**src/rtl/simple_bus_pkg.sv**
```systemverilog
// Shared types and pattern function for the simple_bus memory self-test master.
package simple_bus_pkg;

    localparam int unsigned AW_DEF = 4;
    localparam int unsigned DW_DEF = 32;

    typedef enum logic [2:0] {
        ST_IDLE  = 3'd0,
        ST_WRITE = 3'd1,
        ST_READ  = 3'd2,
        ST_CHECK = 3'd3,
        ST_DONE  = 3'd4
    } state_e;

    // Test pattern: seed plus zero-extended address, wrapping modulo 2**DW.
    function automatic logic [DW_DEF-1:0] exp_word(input logic [DW_DEF-1:0] seed,
                                                   input logic [AW_DEF-1:0] addr);
        return seed + DW_DEF'(addr);
    endfunction

endpackage

```
**src/rtl/mem_test_checker.sv**
```systemverilog
// Read-back checker: tags each issued read, compares the returned word one cycle
// later and accumulates a saturating error count plus the first failing address.
module mem_test_checker
    import simple_bus_pkg::*;
#(
    parameter int unsigned DEPTH = 16,
    parameter int unsigned AW    = 4,
    parameter int unsigned DW    = 32,
    localparam int unsigned CW   = $clog2(DEPTH + 1)
) (
    input  logic          clk,
    input  logic          rst,
    input  logic          clear,
    input  logic          rd_issue,
    input  logic [AW-1:0] rd_addr,
    input  logic [DW-1:0] seed,
    input  logic [DW-1:0] rdata,
    output logic [CW-1:0] err_count,
    output logic [AW-1:0] first_err_addr,
    output logic [CW-1:0] err_count_nxt_c
);

    logic          tag_valid_q, tag_valid_d;
    logic [AW-1:0] tag_addr_q, tag_addr_d;
    logic [CW-1:0] err_count_q, err_count_d;
    logic [AW-1:0] first_err_addr_q, first_err_addr_d;
    logic [DW-1:0] exp_c;
    logic          mismatch_c;

    always_comb begin
        tag_valid_d      = rd_issue;
        tag_addr_d       = rd_addr;
        err_count_d      = err_count_q;
        first_err_addr_d = first_err_addr_q;
        exp_c            = DW'(exp_word(DW_DEF'(seed), AW_DEF'(tag_addr_q)));
        mismatch_c       = tag_valid_q && (rdata != exp_c);
        if (clear) begin
            err_count_d      = '0;
            first_err_addr_d = '0;
        end else if (mismatch_c) begin
            if (err_count_q < CW'(DEPTH)) begin
                err_count_d = err_count_q + CW'(1);
            end
            // A zero count means this is the first mismatch of the run.
            if (err_count_q == '0) begin
                first_err_addr_d = tag_addr_q;
            end
        end
    end

    always_ff @(posedge clk) begin
        if (rst) begin
            tag_valid_q      <= 1'b0;
            tag_addr_q       <= '0;
            err_count_q      <= '0;
            first_err_addr_q <= '0;
        end else begin
            tag_valid_q      <= tag_valid_d;
            tag_addr_q       <= tag_addr_d;
            err_count_q      <= err_count_d;
            first_err_addr_q <= first_err_addr_d;
        end
    end

    assign err_count       = err_count_q;
    assign first_err_addr  = first_err_addr_q;
    assign err_count_nxt_c = err_count_d;

endmodule

```
**src/rtl/simple_bus_mem_tester.sv**
```systemverilog
// Self-test bus master: writes seed+addr to every word, reads it all back and
// reports pass/fail, error count and first failing address.
module simple_bus_mem_tester
    import simple_bus_pkg::*;
#(
    parameter int unsigned DEPTH = 16,
    parameter int unsigned AW    = 4,
    parameter int unsigned DW    = 32,
    localparam int unsigned CW   = $clog2(DEPTH + 1)
) (
    input  logic          clk,
    input  logic          rst,
    input  logic          start,
    input  logic [DW-1:0] seed,
    output logic          busy,
    output logic          done,
    output logic          pass,
    output logic [CW-1:0] err_count,
    output logic [AW-1:0] first_err_addr,
    output logic [AW-1:0] bus_addr,
    output logic          bus_wr,
    output logic          bus_rd,
    output logic [DW-1:0] bus_wdata,
    input  logic [DW-1:0] bus_rdata
);

    localparam logic [AW-1:0] LAST_ADDR = AW'(DEPTH - 1);

    state_e        state_q, state_d;
    logic [DW-1:0] seed_q, seed_d;
    logic          busy_q, busy_d;
    logic          done_q, done_d;
    logic          pass_q, pass_d;
    logic [AW-1:0] bus_addr_q, bus_addr_d;
    logic          bus_wr_q, bus_wr_d;
    logic          bus_rd_q, bus_rd_d;
    logic [DW-1:0] bus_wdata_q, bus_wdata_d;
    logic          clear_c;
    logic [CW-1:0] err_count_nxt_c;

    // bus_addr_q doubles as the walk index; outputs are set up for the next state.
    always_comb begin
        state_d     = state_q;
        seed_d      = seed_q;
        pass_d      = pass_q;
        done_d      = 1'b0;
        bus_addr_d  = '0;
        bus_wr_d    = 1'b0;
        bus_rd_d    = 1'b0;
        bus_wdata_d = '0;
        clear_c     = 1'b0;
        unique case (state_q)
            ST_IDLE: begin
                if (start) begin
                    state_d     = ST_WRITE;
                    seed_d      = seed;
                    pass_d      = 1'b0;
                    clear_c     = 1'b1;
                    bus_wr_d    = 1'b1;
                    bus_wdata_d = DW'(exp_word(DW_DEF'(seed), AW_DEF'(0)));
                end
            end
            ST_WRITE: begin
                if (bus_addr_q == LAST_ADDR) begin
                    state_d  = ST_READ;
                    bus_rd_d = 1'b1;
                end else begin
                    bus_addr_d  = bus_addr_q + AW'(1);
                    bus_wr_d    = 1'b1;
                    bus_wdata_d = DW'(exp_word(DW_DEF'(seed_q), AW_DEF'(bus_addr_d)));
                end
            end
            ST_READ: begin
                if (bus_addr_q == LAST_ADDR) begin
                    state_d = ST_CHECK;
                end else begin
                    bus_addr_d = bus_addr_q + AW'(1);
                    bus_rd_d   = 1'b1;
                end
            end
            ST_CHECK: begin
                // Include the final read's comparison, which lands on this same edge.
                state_d = ST_DONE;
                done_d  = 1'b1;
                pass_d  = (err_count_nxt_c == '0);
            end
            ST_DONE: begin
                state_d = ST_IDLE;
            end
            default: begin
                state_d = ST_IDLE;
            end
        endcase
        busy_d = (state_d == ST_WRITE) || (state_d == ST_READ) || (state_d == ST_CHECK);
    end

    always_ff @(posedge clk) begin
        if (rst) begin
            state_q     <= ST_IDLE;
            seed_q      <= '0;
            busy_q      <= 1'b0;
            done_q      <= 1'b0;
            pass_q      <= 1'b0;
            bus_addr_q  <= '0;
            bus_wr_q    <= 1'b0;
            bus_rd_q    <= 1'b0;
            bus_wdata_q <= '0;
        end else begin
            state_q     <= state_d;
            seed_q      <= seed_d;
            busy_q      <= busy_d;
            done_q      <= done_d;
            pass_q      <= pass_d;
            bus_addr_q  <= bus_addr_d;
            bus_wr_q    <= bus_wr_d;
            bus_rd_q    <= bus_rd_d;
            bus_wdata_q <= bus_wdata_d;
        end
    end

    mem_test_checker #(
        .DEPTH (DEPTH),
        .AW    (AW),
        .DW    (DW)
    ) u_checker (
        .clk             (clk),
        .rst             (rst),
        .clear           (clear_c),
        .rd_issue        (bus_rd_q),
        .rd_addr         (bus_addr_q),
        .seed            (seed_q),
        .rdata           (bus_rdata),
        .err_count       (err_count),
        .first_err_addr  (first_err_addr),
        .err_count_nxt_c (err_count_nxt_c)
    );

    assign busy      = busy_q;
    assign done      = done_q;
    assign pass      = pass_q;
    assign bus_addr  = bus_addr_q;
    assign bus_wr    = bus_wr_q;
    assign bus_rd    = bus_rd_q;
    assign bus_wdata = bus_wdata_q;

endmodule
```
**config.mk**
```make
export PLATFORM = ihp-sg13g2
export DESIGN_NAME = simple_bus_mem_tester
export DESIGN_NICKNAME = d
export VERILOG_FILES = /design/src/rtl/simple_bus_pkg.sv /design/src/rtl/mem_test_checker.sv /design/src/rtl/simple_bus_mem_tester.sv
export SDC_FILE = /design/constraint.sdc
export NUM_CORES = 1
export LEC_CHECK = 0
export BUFFER_PORTS_ARGS = -buffer_cell sg13g2_buf_2
export CORE_ASPECT_RATIO = 1.75
export CORE_MARGIN = 24
export CORE_UTILIZATION = 40
export DETAILED_ROUTE_END_ITERATION = 7
export PLACE_DENSITY = 0.62
export SLEW_MARGIN = 10
export SYNTH_ARGS = -nofsm -noshare
export SYNTH_HDL_FRONTEND = slang
export SYNTH_HIERARCHICAL = 1
export SYNTH_SLANG_ARGS = --single-unit
```
**constraint.sdc**
```tcl
create_clock -name clk -period 2.87 [get_ports clk]
set_input_delay 0.287 -clock clk [delete_from_list [all_inputs] [get_ports clk]]
set_output_delay 0.287 -clock clk [all_outputs]
set_load 0.05 [all_outputs]
```
-- Yosys cells after proc, flatten, opt, wreduce, memory -nomap -nowiden
Cells that the tools add are included.
- $add $sub $neg: 4
- $lt $le $gt $ge: 1
- eq/ne operators: 9
- mux-type cells: 19
- bitwise operators: 1
- reductions and logical operators: 13
- operator list (kind ; count):
    $add 32x4->32 ; 2
    $mux 32 ; 2
    $pmux 32 s2 ; 1
    $ne 32x32->1 ; 1
    $mux 5 ; 3
    $eq 3x2->1 const B ; 4
    $pmux 3 s4 ; 1
    $logic_not 5->1 ; 2
    $mux 3 ; 3
    $eq 3x1->1 const B ; 2
    $mux 1 ; 6
    $pmux 1 s2 ; 3
    $reduce_and 2->1 ; 3
    $add 5x1->5 const B ; 1
    $lt 5x5->1 const B ; 1
    $add 4x1->4 const B ; 1
    $eq 4x4->1 const B ; 1
    $reduce_or 2->1 ; 2
    $logic_not 3->1 ; 1
    $reduce_or 3->1 ; 1
    $logic_or 1x1->1 ; 2
    $ne 2x2->1 const B ; 1
    $reduce_bool 2->1 ; 1
    $logic_and 1x1->1 ; 1
    $not 1->1 ; 1
- flip-flop bits (word level): 90
- input bits: 67
- word-level logic and storage cells: 60

-- Depth between registers and ports, before layout
Gate-level depths: netlist (run 1).
- depth in word-level cells: 7
- depth in mapped cells: 14
- gate-level depth less buffers: 12

-- By module
The synthesis (run 1) kept the hierarchy.
- by module, submodules not included (module ; instances ; cells an instance ; area an instance (µm²) ; sequential area each (µm²)):
    simple_bus_mem_tester ; 1 ; 467 ; 7453.3 ; 3674.2
    mem_test_checker ; 1 ; 267 ; 3421.8 ; 685.8

-- Worst setup path before layout (run 1)
OpenSTA, ideal clock, no wires.
- path kind: register to register
- start point: reg seed_q[11]
- end point: reg pass_q (netlist: pass)
- arrival time: 2147 ps
- required time: 2743 ps
- path slack: 596 ps
- stages on the path, launching flop included: 13
- path buffers: 0
- cell sequence: dfrbpq_1 > nand3_1 > nor4_2 > nand4_1 > or4_1 > a22oi_1 > nand4_1 > nor4_2 > nor3_2 > mux2_1 > nor4_1 > nand2_1 > o21ai_1
- cells in the longest elaborated chain, start to end: 7
- RTL lines (item ; line ; RTL):
    start, declared ; simple_bus_mem_tester.sv:30 ; logic [DW-1:0] seed_q, seed_d;
    start signal, assigned ; simple_bus_mem_tester.sv:100 ; seed_q <= '0;
    start signal, assigned ; simple_bus_mem_tester.sv:110 ; seed_q <= seed_d;
    $add 32x4->32 ; simple_bus_pkg.sv:18 ; return seed + DW_DEF'(addr);
    $ne 32x32->1 ; mem_test_checker.sv:36 ; mismatch_c = tag_valid_q && (rdata != exp_c);
    $logic_and 1x1->1 ; mem_test_checker.sv:36 ;
    $mux 5 ; mem_test_checker.sv:40 ; end else if (mismatch_c) begin
    $mux 5 ; mem_test_checker.sv:37 ; if (clear) begin
    named net err_count_nxt_c[3] ; simple_bus_mem_tester.sv:39 ; logic [CW-1:0] err_count_nxt_c;
    $logic_not 5->1 ; simple_bus_mem_tester.sv:85 ; pass_d = (err_count_nxt_c == '0);
    $pmux 1 s2 ; simple_bus_mem_tester.sv:52 ; unique case (state_q)
    end signal, assigned ; simple_bus_mem_tester.sv:113 ; pass_q <= pass_d;
    end, declared ; simple_bus_mem_tester.sv:33 ; logic pass_q, pass_d;
The timed path passes the listed nets, and every way through them passes these cells.
A chain may end at the register's enable or synchronous reset.

-- Worst setup path after layout (run 1)
- start point: reg seed_q[12]
- end point: reg pass_q (netlist: pass)
The elaborated chain is that of the path after synthesis.

==> results of run 1 <==
[critical path, cell delays in order (launching register included)]
cell	delay [ns]
dfrbpq_1	0.26
nand3_1	0.20
nor4_2	0.31
nand4_1	0.24
or4_1	0.24
a22oi_1	0.09
nand4_1	0.15
or4_1	0.33
and2_1	0.12
mux2_1	0.13
nor4_1	0.13
nand2_1	0.08
o21ai_1	0.08
[power by group through the flow]
stage,combinational (uW),clock [uW],sequential [uW]
after floorplan,169,0,1830
after global placement,337,0,1790
after detailed placement,338,0,1790
after CTS,339,1270,1780
after global routing,373,1320,1780
final,338,1250,1780
[state kept, by name (all words and copies together) (netlist names)]
signal	flops
bus_wdata	32
busy	1
bus_addr	4
state_q	3
bus_wr	1
bus_rd	1
seed_q	32
u_checker/tag_addr_q	4
u_checker/first_err_addr	4
u_checker/tag_valid_q	1
pass	1
u_checker/err_count	5
[metal layers]
layer,wire [microns],up-vias
Metal5,0,-
Metal4,1670,0
Metal3,9940,213
Metal2,16100,2667
Metal1,-,3034
[cell usage in the layout (no fill, tap or decap)]
cell type,synthesis,final
a21o_1,6,6
a21oi_1,66,66
a221oi_1,6,6
a22oi_1,10,10
and2_1,17,17
and2_2,1,1
and3_1,12,12
and4_1,13,13
buf_1,24,69
buf_16,0,16
buf_2,18,116
buf_8,5,1
dfrbpq_1,89,89
inv_1,24,31
mux2_1,15,15
nand2_1,95,95
nand2_2,1,1
nand2b_1,8,8
nand3_1,62,62
nand3b_1,9,9
nand4_1,42,42
nor2_1,31,31
nor2b_1,24,24
nor3_1,11,11
nor3_2,2,2
nor4_1,5,5
nor4_2,3,3
o21ai_1,42,42
or2_1,6,6
or3_1,3,3
or3_2,1,1
or4_1,11,11
tiehi,2,89
xnor2_1,52,52
xor2_1,10,10
[logic make-up after synthesis]
family                 share of synthesized area
buffers and inverters                     0.0646
other                                    0.00133
AO/OA/AOI/OAI                              0.115
XOR/XNOR                                  0.0828
multiplexers                              0.0250
flip-flops                                 0.401
AND/OR/NAND/NOR                            0.310
[final cells by class]
class | count | area, sq um
Fill cell | 1690 | 13500
Multi-Input combinational cell | 564 | 5800
Sequential cell | 89 | 4360
Timing Repair Buffer | 185 | 1550
Clock buffer | 17 | 749
Tie cell | 89 | 646
Inverter | 24 | 131
Clock inverter | 7 | 38.1
[how the worst max path moves through the flow]
stage                                  startpoint   end  slack, ns  depth (start not counted)
after global routing                   seed_q[12]  pass       0.10                         12
after global placement    u_checker/tag_addr_q[2]  pass       0.46                         13
after floorplan                        seed_q[11]  pass       0.60                         12
after detailed placement               seed_q[12]  pass       0.42                         12
after CTS                 u_checker/tag_addr_q[2]  pass       0.39                         13
final                                  seed_q[12]  pass       0.39                         12
[through the flow]
step,setup WS [ns],hold WS [ns]
floorplan,0.596,0.305
global placement,0.460,0.294
detailed placement,0.419,0.292
CTS,0.395,0.132
global route,0.103,0.128
finish,0.391,0.154
==> qor.txt, run 1 <==
DRC -> 0
Reg clk slew, reported paths -> 0.03 ns
Crit. End Element -> register
Metal3 Resource Use GR -> 0.102
Worst hold path endpoint -> bus_wdata[27]
Max-cap violations -> 0
Hold path cells -> 3
Top cells by count, synth -> 95 x nand2_1, 89 x dfrbpq_1, 66 x a21oi_1, 62 x nand3_1, 52 x xnor2_1
Remaining antenna violation count -> 0
Hold-fix buffers, CTS -> 0
Seq pwr share -> 0.528
Detailed Place HPWL -> 23.1 mm
Relative slew slack -> 0.830
Switching pwr -> 654 uW
Top cells by area, synth -> dfrbpq_1 40%, xnor2_1 6.9%, nand2_1 6.3%
Metal4 Use GR -> 0.00429
Final core occ -> 0.496
Synth-to-layout area growth -> 22.1%
Reg2reg setup slack -> 0.39 ns
Post-route minimum period -> 2.48 ns
CTS Buf Count -> 17
Avg Inst Size Synth -> 14.8 sq um
Clock Latency Late Sink -> 0.30 ns
1st-iter DRT viols -> 418
Placed cells -> 951
Vias in the first global route -> 5528
Die H -> 266 microns
Cells after Synth -> 734
Req. time, crit path -> 3.04 ns
Metal2 Use GR -> 0.238
Die area -> 0.0459 sq mm
Routed len/inst -> 28.4 microns
Non-filler cells, final -> 975
Number of synthesis warnings -> 4
Pins over their fanout limit -> 1
Postcts setup bufs -> 0
F_max -> 403 MHz
Switching Fraction -> 0.194
Hold Fails Final Rpt -> 0
Leak pwr -> 0.887 uW
N_taps -> 0
CTS tree -> done
Antenna cells -> 0
RSZ-0062 raised after global routing -> no
Die X -> 173 microns
Hold_sp -> seed[27]
Status -> finished with violations
Largest net degree at the start of global routing -> 17
Routability congestion estimate -> 0.504
Top-count cell post-synth -> nand2_1
Clk pwr share -> 0.371
Global Route Usage Sum -> 0.0822
Final WL -> 27.7 mm
R2R cell count -> 12
First-pass GRT wire length -> 40.6 mm
CTS root buf -> buf_8
CTS resizes -> 0
Critical Path Fanout Max -> 8
Mapped cell area -> 0.0109 sq mm
Ys flop type -> dfrbpq_1
Cell internal pwr -> 2710 uW
Max Slew Vio Count -> 0
Layout Skew -> 0.00574 ns
Vias per Instance -> 6.07
Finished Cell Area -> 0.0133 sq mm
Yosys top cell by area -> dfrbpq_1
Max IR drop VDD -> 3610 uV
Ratio of cells with drive above 1 in the final layout -> 0.145
Final Cycle Share -> 0.864
Most Crowded Layer GR -> Metal2
Number of antenna violations at the first check in global routing -> 0
Pwr Total -> 3360 uW
Slew of the pin with the lowest slew margin -> 0.427 ns
Starting Density -> 0.406
Setup CP Type -> register to register
Worst setup SP type -> register
Longest Clk Path Bufs -> 2
Total number of vias -> 5914
Setup TNS -> 0 ns
Seq/Total Area, Yosys -> 0.401
Core Rows -> 57
HP Class -> input port to register
First-pass DRT Iterations -> 5
Gate power share -> 0.101
Yosys top cell area share -> 0.401
#FFs+latches synth -> 89
Grt ovf -> 0
Failing checks -> max-fanout violations
H-tree levels -> 4
# port buffers -> 116
Sink Count -> 89
Worst EP arrival -> 2.65 ns
Final setup fails -> 0
Layout Nets -> 1037
Dpl cell area -> 0.0125 sq mm
Pwr dens -> 253 mW/mm^2
Netlist cell types -> 35
I/O pins -> 117
Reg2reg start -> seed_q[12]
Worst r2r dst -> pass
Core Area -> 0.0268 sq mm
No activity file was read; power rests on OpenSTA's default activity.
==> inputs of run 2 (changes only) <==
Settings changed: PLACE_DENSITY 0.62 to 0.7.
==> qor.txt, run 2 (synthesis results as in run 1) <==
# port buffers -> 116 (unchanged)
Global Route Usage Sum -> 0.0802 (-0.00199)
Most frequent cells in the layout -> 117 x buf_2, 95 x nand2_1, 89 x dfrbpq_1, 89 x tiehi
CTS resizes -> 0 (unchanged)
Slew of the pin with the lowest slew margin -> 0.387 ns (-0.0405 ns)
First-pass DRT Iterations -> 5 (unchanged)
Die X -> 173 microns (unchanged)
Vias per Instance -> 6.17 (+1.8%)
Worst setup SP type -> register
Remaining antenna violation count -> 0 (unchanged)
Critical Path Fanout Max -> 8 (unchanged)
Longest Clk Path Bufs -> 2 (unchanged)
Grt ovf -> 0 (unchanged)
Final core occ -> 0.495 (about the same)
Commonest non-fill, non-tap cell in the layout -> buf_2
F_max -> 392 MHz (-2.9%)
Reg clk slew, reported paths -> 0.03 ns (about the same)
Crit. End Element -> register
Final Cycle Share -> 0.889 (+0.0255)
RSZ-0062 raised after global routing -> no
Routed len/inst -> 28.2 microns (-0.71%)
Dpl cell area -> 0.0125 sq mm (-0.10%)
Pwr Total -> 3360 uW (about the same)
Clock Latency Late Sink -> 0.30 ns (about the same)
HP Class -> input port to register
Routability congestion estimate -> 0.521 (+3.3%)
Total number of vias -> 6006 (+1.6%)
Hold-fix buffers, CTS -> 0 (unchanged)
Core Area -> 0.0268 sq mm (unchanged)
Req. time, crit path -> 3.04 ns (about the same)
Failing checks -> max-fanout violations
1st-iter DRT viols -> 519 (+24%)
Synth-to-layout area growth -> 22.0% (about the same)
Antenna cells -> 0 (unchanged)
Status -> finished with violations
Setup CP Type -> register to register
Pins over their fanout limit -> 1 (unchanged)
Final WL -> 27.4 mm (-0.92%)
Detailed Place HPWL -> 22.7 mm (-1.4%)
Worst EP arrival -> 2.72 ns (+0.07 ns)
Number of antenna violations at the first check in global routing -> 0 (unchanged)
N_taps -> 0 (unchanged)
H-tree levels -> 4 (unchanged)
Layout Skew -> 0.0123 ns (+0.00660 ns)
Hold Fails Final Rpt -> 0 (unchanged)
Final setup fails -> 0 (unchanged)
Die H -> 266 microns (unchanged)
Largest net degree at the start of global routing -> 17 (unchanged)
Worst hold slack -> 0.152 ns (-0.00224 ns)
Sink Count -> 89 (unchanged)
Core Rows -> 57 (unchanged)
Vias in the first global route -> 5582 (+0.98%)
Starting Density -> 0.406 (unchanged)
Max IR drop VDD -> 8500 uV (+140%)
Die area -> 0.0459 sq mm (unchanged)
CTS root buf -> buf_8
Layout Nets -> 1035 (-0.19%)
Pwr dens -> 254 mW/mm^2 (+0.13%)
CTS tree -> done
Max-cap violations -> 0 (unchanged)
First-pass GRT wire length -> 40.1 mm (-1.4%)
Postcts setup bufs -> 0 (unchanged)
Setup TNS -> 0 ns (unchanged)
DRC -> 0 (unchanged)
Max Slew Vio Count -> 0 (unchanged)
Relative slew slack -> 0.846 (+0.0161)
Leak pwr -> 0.901 uW (+1.7%)
Post-route minimum period -> 2.55 ns (+0.0731 ns)
Finished Cell Area -> 0.0133 sq mm (about the same)
I/O pins -> 117 (unchanged)
Ratio of cells with drive above 1 in the final layout -> 0.146 (+0.00133)
CTS Buf Count -> 17 (unchanged)
run 2: through the flow:
stage                     setup slack (ns)  std cells
final                                0.318        973
after global routing                 0.129        973
after CTS                            0.359        973
after detailed placement             0.400        949
after global placement               0.462        949
after floorplan                      0.596        821
run 2: area by class of cell:
| cell class | instances | area (sq um) |
|---|---|---|
| fill | 1633 | 13500 |
| multi-input combinational | 564 | 5800 |
| clock buffer | 17 | 749 |
| sequential | 89 | 4360 |
| tie | 89 | 646 |
| clock inverter | 7 | 38.1 |
| inverter | 24 | 131 |
| timing repair buffer | 183 | 1540 |
run 2: worst max-delay path: stages (launching register included):
cell and delay (ns):
dfrbpq_1 0.27, nand3_1 0.19, nor4_2 0.32, nand4_1 0.25
or4_1 0.25, a22oi_1 0.09, nand4_1 0.16, or4_1 0.34
and2_1 0.12, mux2_1 0.12, nor4_1 0.14, nand2_1 0.09
o21ai_1 0.08
run 2: final timing paths:
check	from	to	slack [ns]	depth (start not counted)
worst max-delay path	seed_q[15]	pass	0.32	12
worst min register to register	bus_rd	u_checker/tag_valid_q	0.28	1
worst min-delay path	seed[24]	bus_wdata[24]	0.15	3
worst max register to register	seed_q[15]	pass	0.32	12
run 2: power by group:
group          switching (uW)  internal [uW]
Clock                     407            841
Sequential               31.2           1750
Combinational             217            121
run 2: routing by layer:
layer   track usage  part of all wire  vias up  wire length (microns)
Metal1            -                 -     3030                      -
Metal2        0.229              0.56     2741                  15400
Metal3       0.0988              0.36      235                   9780
Metal4      0.00752             0.081        0                   2210
Metal5            0                 0        -                      0
==> inputs of run 3 (changes only) <==
Clock period 2.87 ns to 2.9 ns, I/O delays scaled along.
==> qor.txt, run 3 (synthesis results as in run 1) <==
Status -> finished with violations
Failing checks -> max-fanout violations
HP Class -> input port to register
Vias in the first global route -> 5655 (+1.3%)
First-pass GRT wire length -> 40.6 mm (+1.3%)
DRC -> 0 (unchanged)
Metal4 wire length -> 2.17 mm (-1.8%)
F_max -> 394 MHz (+0.66%)
N_taps -> 0 (unchanged)
Reg2reg setup slack -> 0.36 ns (+0.05 ns)
Metal3 routed WL -> 9.76 mm (-0.21%)
Layout Skew -> 0.00540 ns (-0.00694 ns)
Top Layer Used -> Metal5
Placed cells -> 951 (+0.21%)
Worst hold path endpoint -> bus_wdata[24]
Most frequent cells in the layout -> 116 x buf_2, 95 x nand2_1, 89 x dfrbpq_1, 89 x tiehi, 69 x buf_1
Non-filler cells, final -> 975 (+0.21%)
Core Area -> 0.0268 sq mm (unchanged)
Metal2 wire length -> 15.6 mm (+0.86%)
Cell breakdown of the critical path -> nand3_1 -> nor4_2 -> nand4_1 -> or4_1 -> a22oi_1 -> nand4_1 -> or4_1 -> and2_1 -> mux2_1 -> nor4_1 -> nand2_1 -> o21ai_1
Final core occ -> 0.496 (about the same)
Pins over their fanout limit -> 1 (unchanged)
Hold-fix buffers, CTS -> 0 (unchanged)
Final Cycle Share -> 0.874 (-0.0150)
CTS tree -> done
RSZ-0062 raised after global routing -> no
Worst EP arrival -> 2.71 ns (about the same)
Max Slew Vio Count -> 0 (unchanged)
Core Rows -> 57 (unchanged)
Setup TNS -> 0 ns (unchanged)
Fill count -> 1633 (unchanged)
First-pass DRT Iterations -> 4 (-1)
Number of antenna violations at the first check in global routing -> 0 (unchanged)
CTS root buf -> buf_8
I/O pins -> 117 (unchanged)
Antenna cells -> 0 (unchanged)
Layout Nets -> 1037 (+0.19%)
Hold_sp -> seed[24]
Routability congestion estimate -> 0.513 (-1.5%)
Final WL -> 27.5 mm (+0.33%)
Postcts setup bufs -> 0 (unchanged)
Critical Path Fanout Max -> 8 (unchanged)
Die X -> 173 microns (unchanged)
CTS resizes -> 0 (unchanged)
Post-route minimum period -> 2.54 ns (-0.0168 ns)
Slew of the pin with the lowest slew margin -> 0.438 ns (+0.0509 ns)
Worst r2r dst -> pass
Hold Fails Final Rpt -> 0 (unchanged)
Leak pwr -> 0.896 uW (-0.60%)
Req. time, crit path -> 3.07 ns (+0.03 ns)
Reg2reg start -> seed_q[15]
Critical Path Max Stage Delay -> 0.33 ns (about the same)
Max stage delay cell, worst path -> or4_1
Largest net degree at the start of global routing -> 17 (unchanged)
Die area -> 0.0459 sq mm (unchanged)
H-tree levels -> 4 (unchanged)
Relative slew slack -> 0.825 (-0.0203)
Crit. End Element -> register
Worst setup SP type -> register
Commonest non-fill, non-tap cell in the layout -> buf_2
Grt ovf -> 0 (unchanged)
CTS Buf Count -> 17 (unchanged)
Reg clk slew, reported paths -> 0.03 ns (about the same)
Worst hold slack -> 0.161 ns (+0.00900 ns)
Pwr dens -> 251 mW/mm^2 (-1.1%)
Remaining antenna violation count -> 0 (unchanged)
Setup CP Type -> register to register
Final setup fails -> 0 (unchanged)
Die H -> 266 microns (unchanged)
# port buffers -> 116 (unchanged)
Global Route Usage Sum -> 0.0814 (+0.00121)
Routed len/inst -> 28.2 microns (+0.12%)
Sink Count -> 89 (unchanged)
Vias per Instance -> 6.12 (-0.84%)
1st-iter DRT viols -> 467 (-10%)
Clock Latency Late Sink -> 0.30 ns (about the same)
Detailed Place HPWL -> 23.0 mm (+1.1%)
Total number of vias -> 5968 (-0.63%)
Hold path cells -> 3 (unchanged)
Starting Density -> 0.406 (unchanged)
Synth-to-layout area growth -> 22.1% (about the same)
Longest Clk Path Bufs -> 2 (unchanged)
Max-cap violations -> 0 (unchanged)
Max IR drop VDD -> 6050 uV (-29%)
R2R cell count -> 12 (unchanged)
Ratio of cells with drive above 1 in the final layout -> 0.145 (-0.00133)
[run 3: cell types whose count changed in the layout (fill, tap and decap cells not counted)]
| cell | delta |
|---|---|
| buf_1 | +3 |
| buf_2 | -1 |
[run 3: per-stage QoR]
| step | setup slack (ns) | cell area, sq um | power [uW] |
|---|---|---|---|
| after detailed placement | 0.410 | 12500 | 2110 |
| after CTS | 0.395 | 13300 | 3350 |
| after floorplan | 0.626 | 11500 | 1980 |
| after global placement | 0.490 | 12500 | 2100 |
| final | 0.364 | 13300 | 3330 |
| after global routing | 0.146 | 13300 | 3440 |
[run 3: area by class of cell]
type	count	area (sq um)	share of cell area
Inverter	24	131	0.00984
Clock inverter	7	38.1	0.00287
Sequential cell	89	4360	0.328
Tie cell	89	646	0.0487
Clock buffer	17	749	0.0564
Multi-Input combinational cell	564	5800	0.437
Timing Repair Buffer	185	1550	0.117
[run 3: worst max-delay path by stage]
stage / startpoint / end / slack (ns) / depth (start not counted)
6_report: seed_q[15] / pass / 0.36 / 12
5_1_grt: seed_q[12] / pass / 0.15 / 12
4_1_cts: seed_q[12] / pass / 0.40 / 12
3_5_place_dp: seed_q[15] / pass / 0.41 / 12
3_3_place_gp: seed_q[12] / pass / 0.49 / 12
2_1_floorplan: seed_q[11] / pass / 0.63 / 12
[run 3: power breakdown]
part           switching [uW]  total, uW  internal (uW)
Combinational             214        335            120
Sequential               31.1       1760           1730
Clock                     403       1240            833
Total                     648       3330           2680
[run 3: layer usage]
layer	vias to the layer above	track usage
Metal1	3043	-
Metal2	2670	0.230
Metal3	246	0.0998
Metal4	9	0.0110
Metal5	-	0
[run 3: worst max-delay path, delay by kind of cell (launching register included)]
| kind | cells | cell delay (ns) |
|---|---|---|
| AO/OA/AOI/OAI | 2 | 0.17 |
| flip-flops | 1 | 0.27 |
| multiplexers | 1 | 0.14 |
| AND/OR/NAND/NOR | 9 | 1.83 |
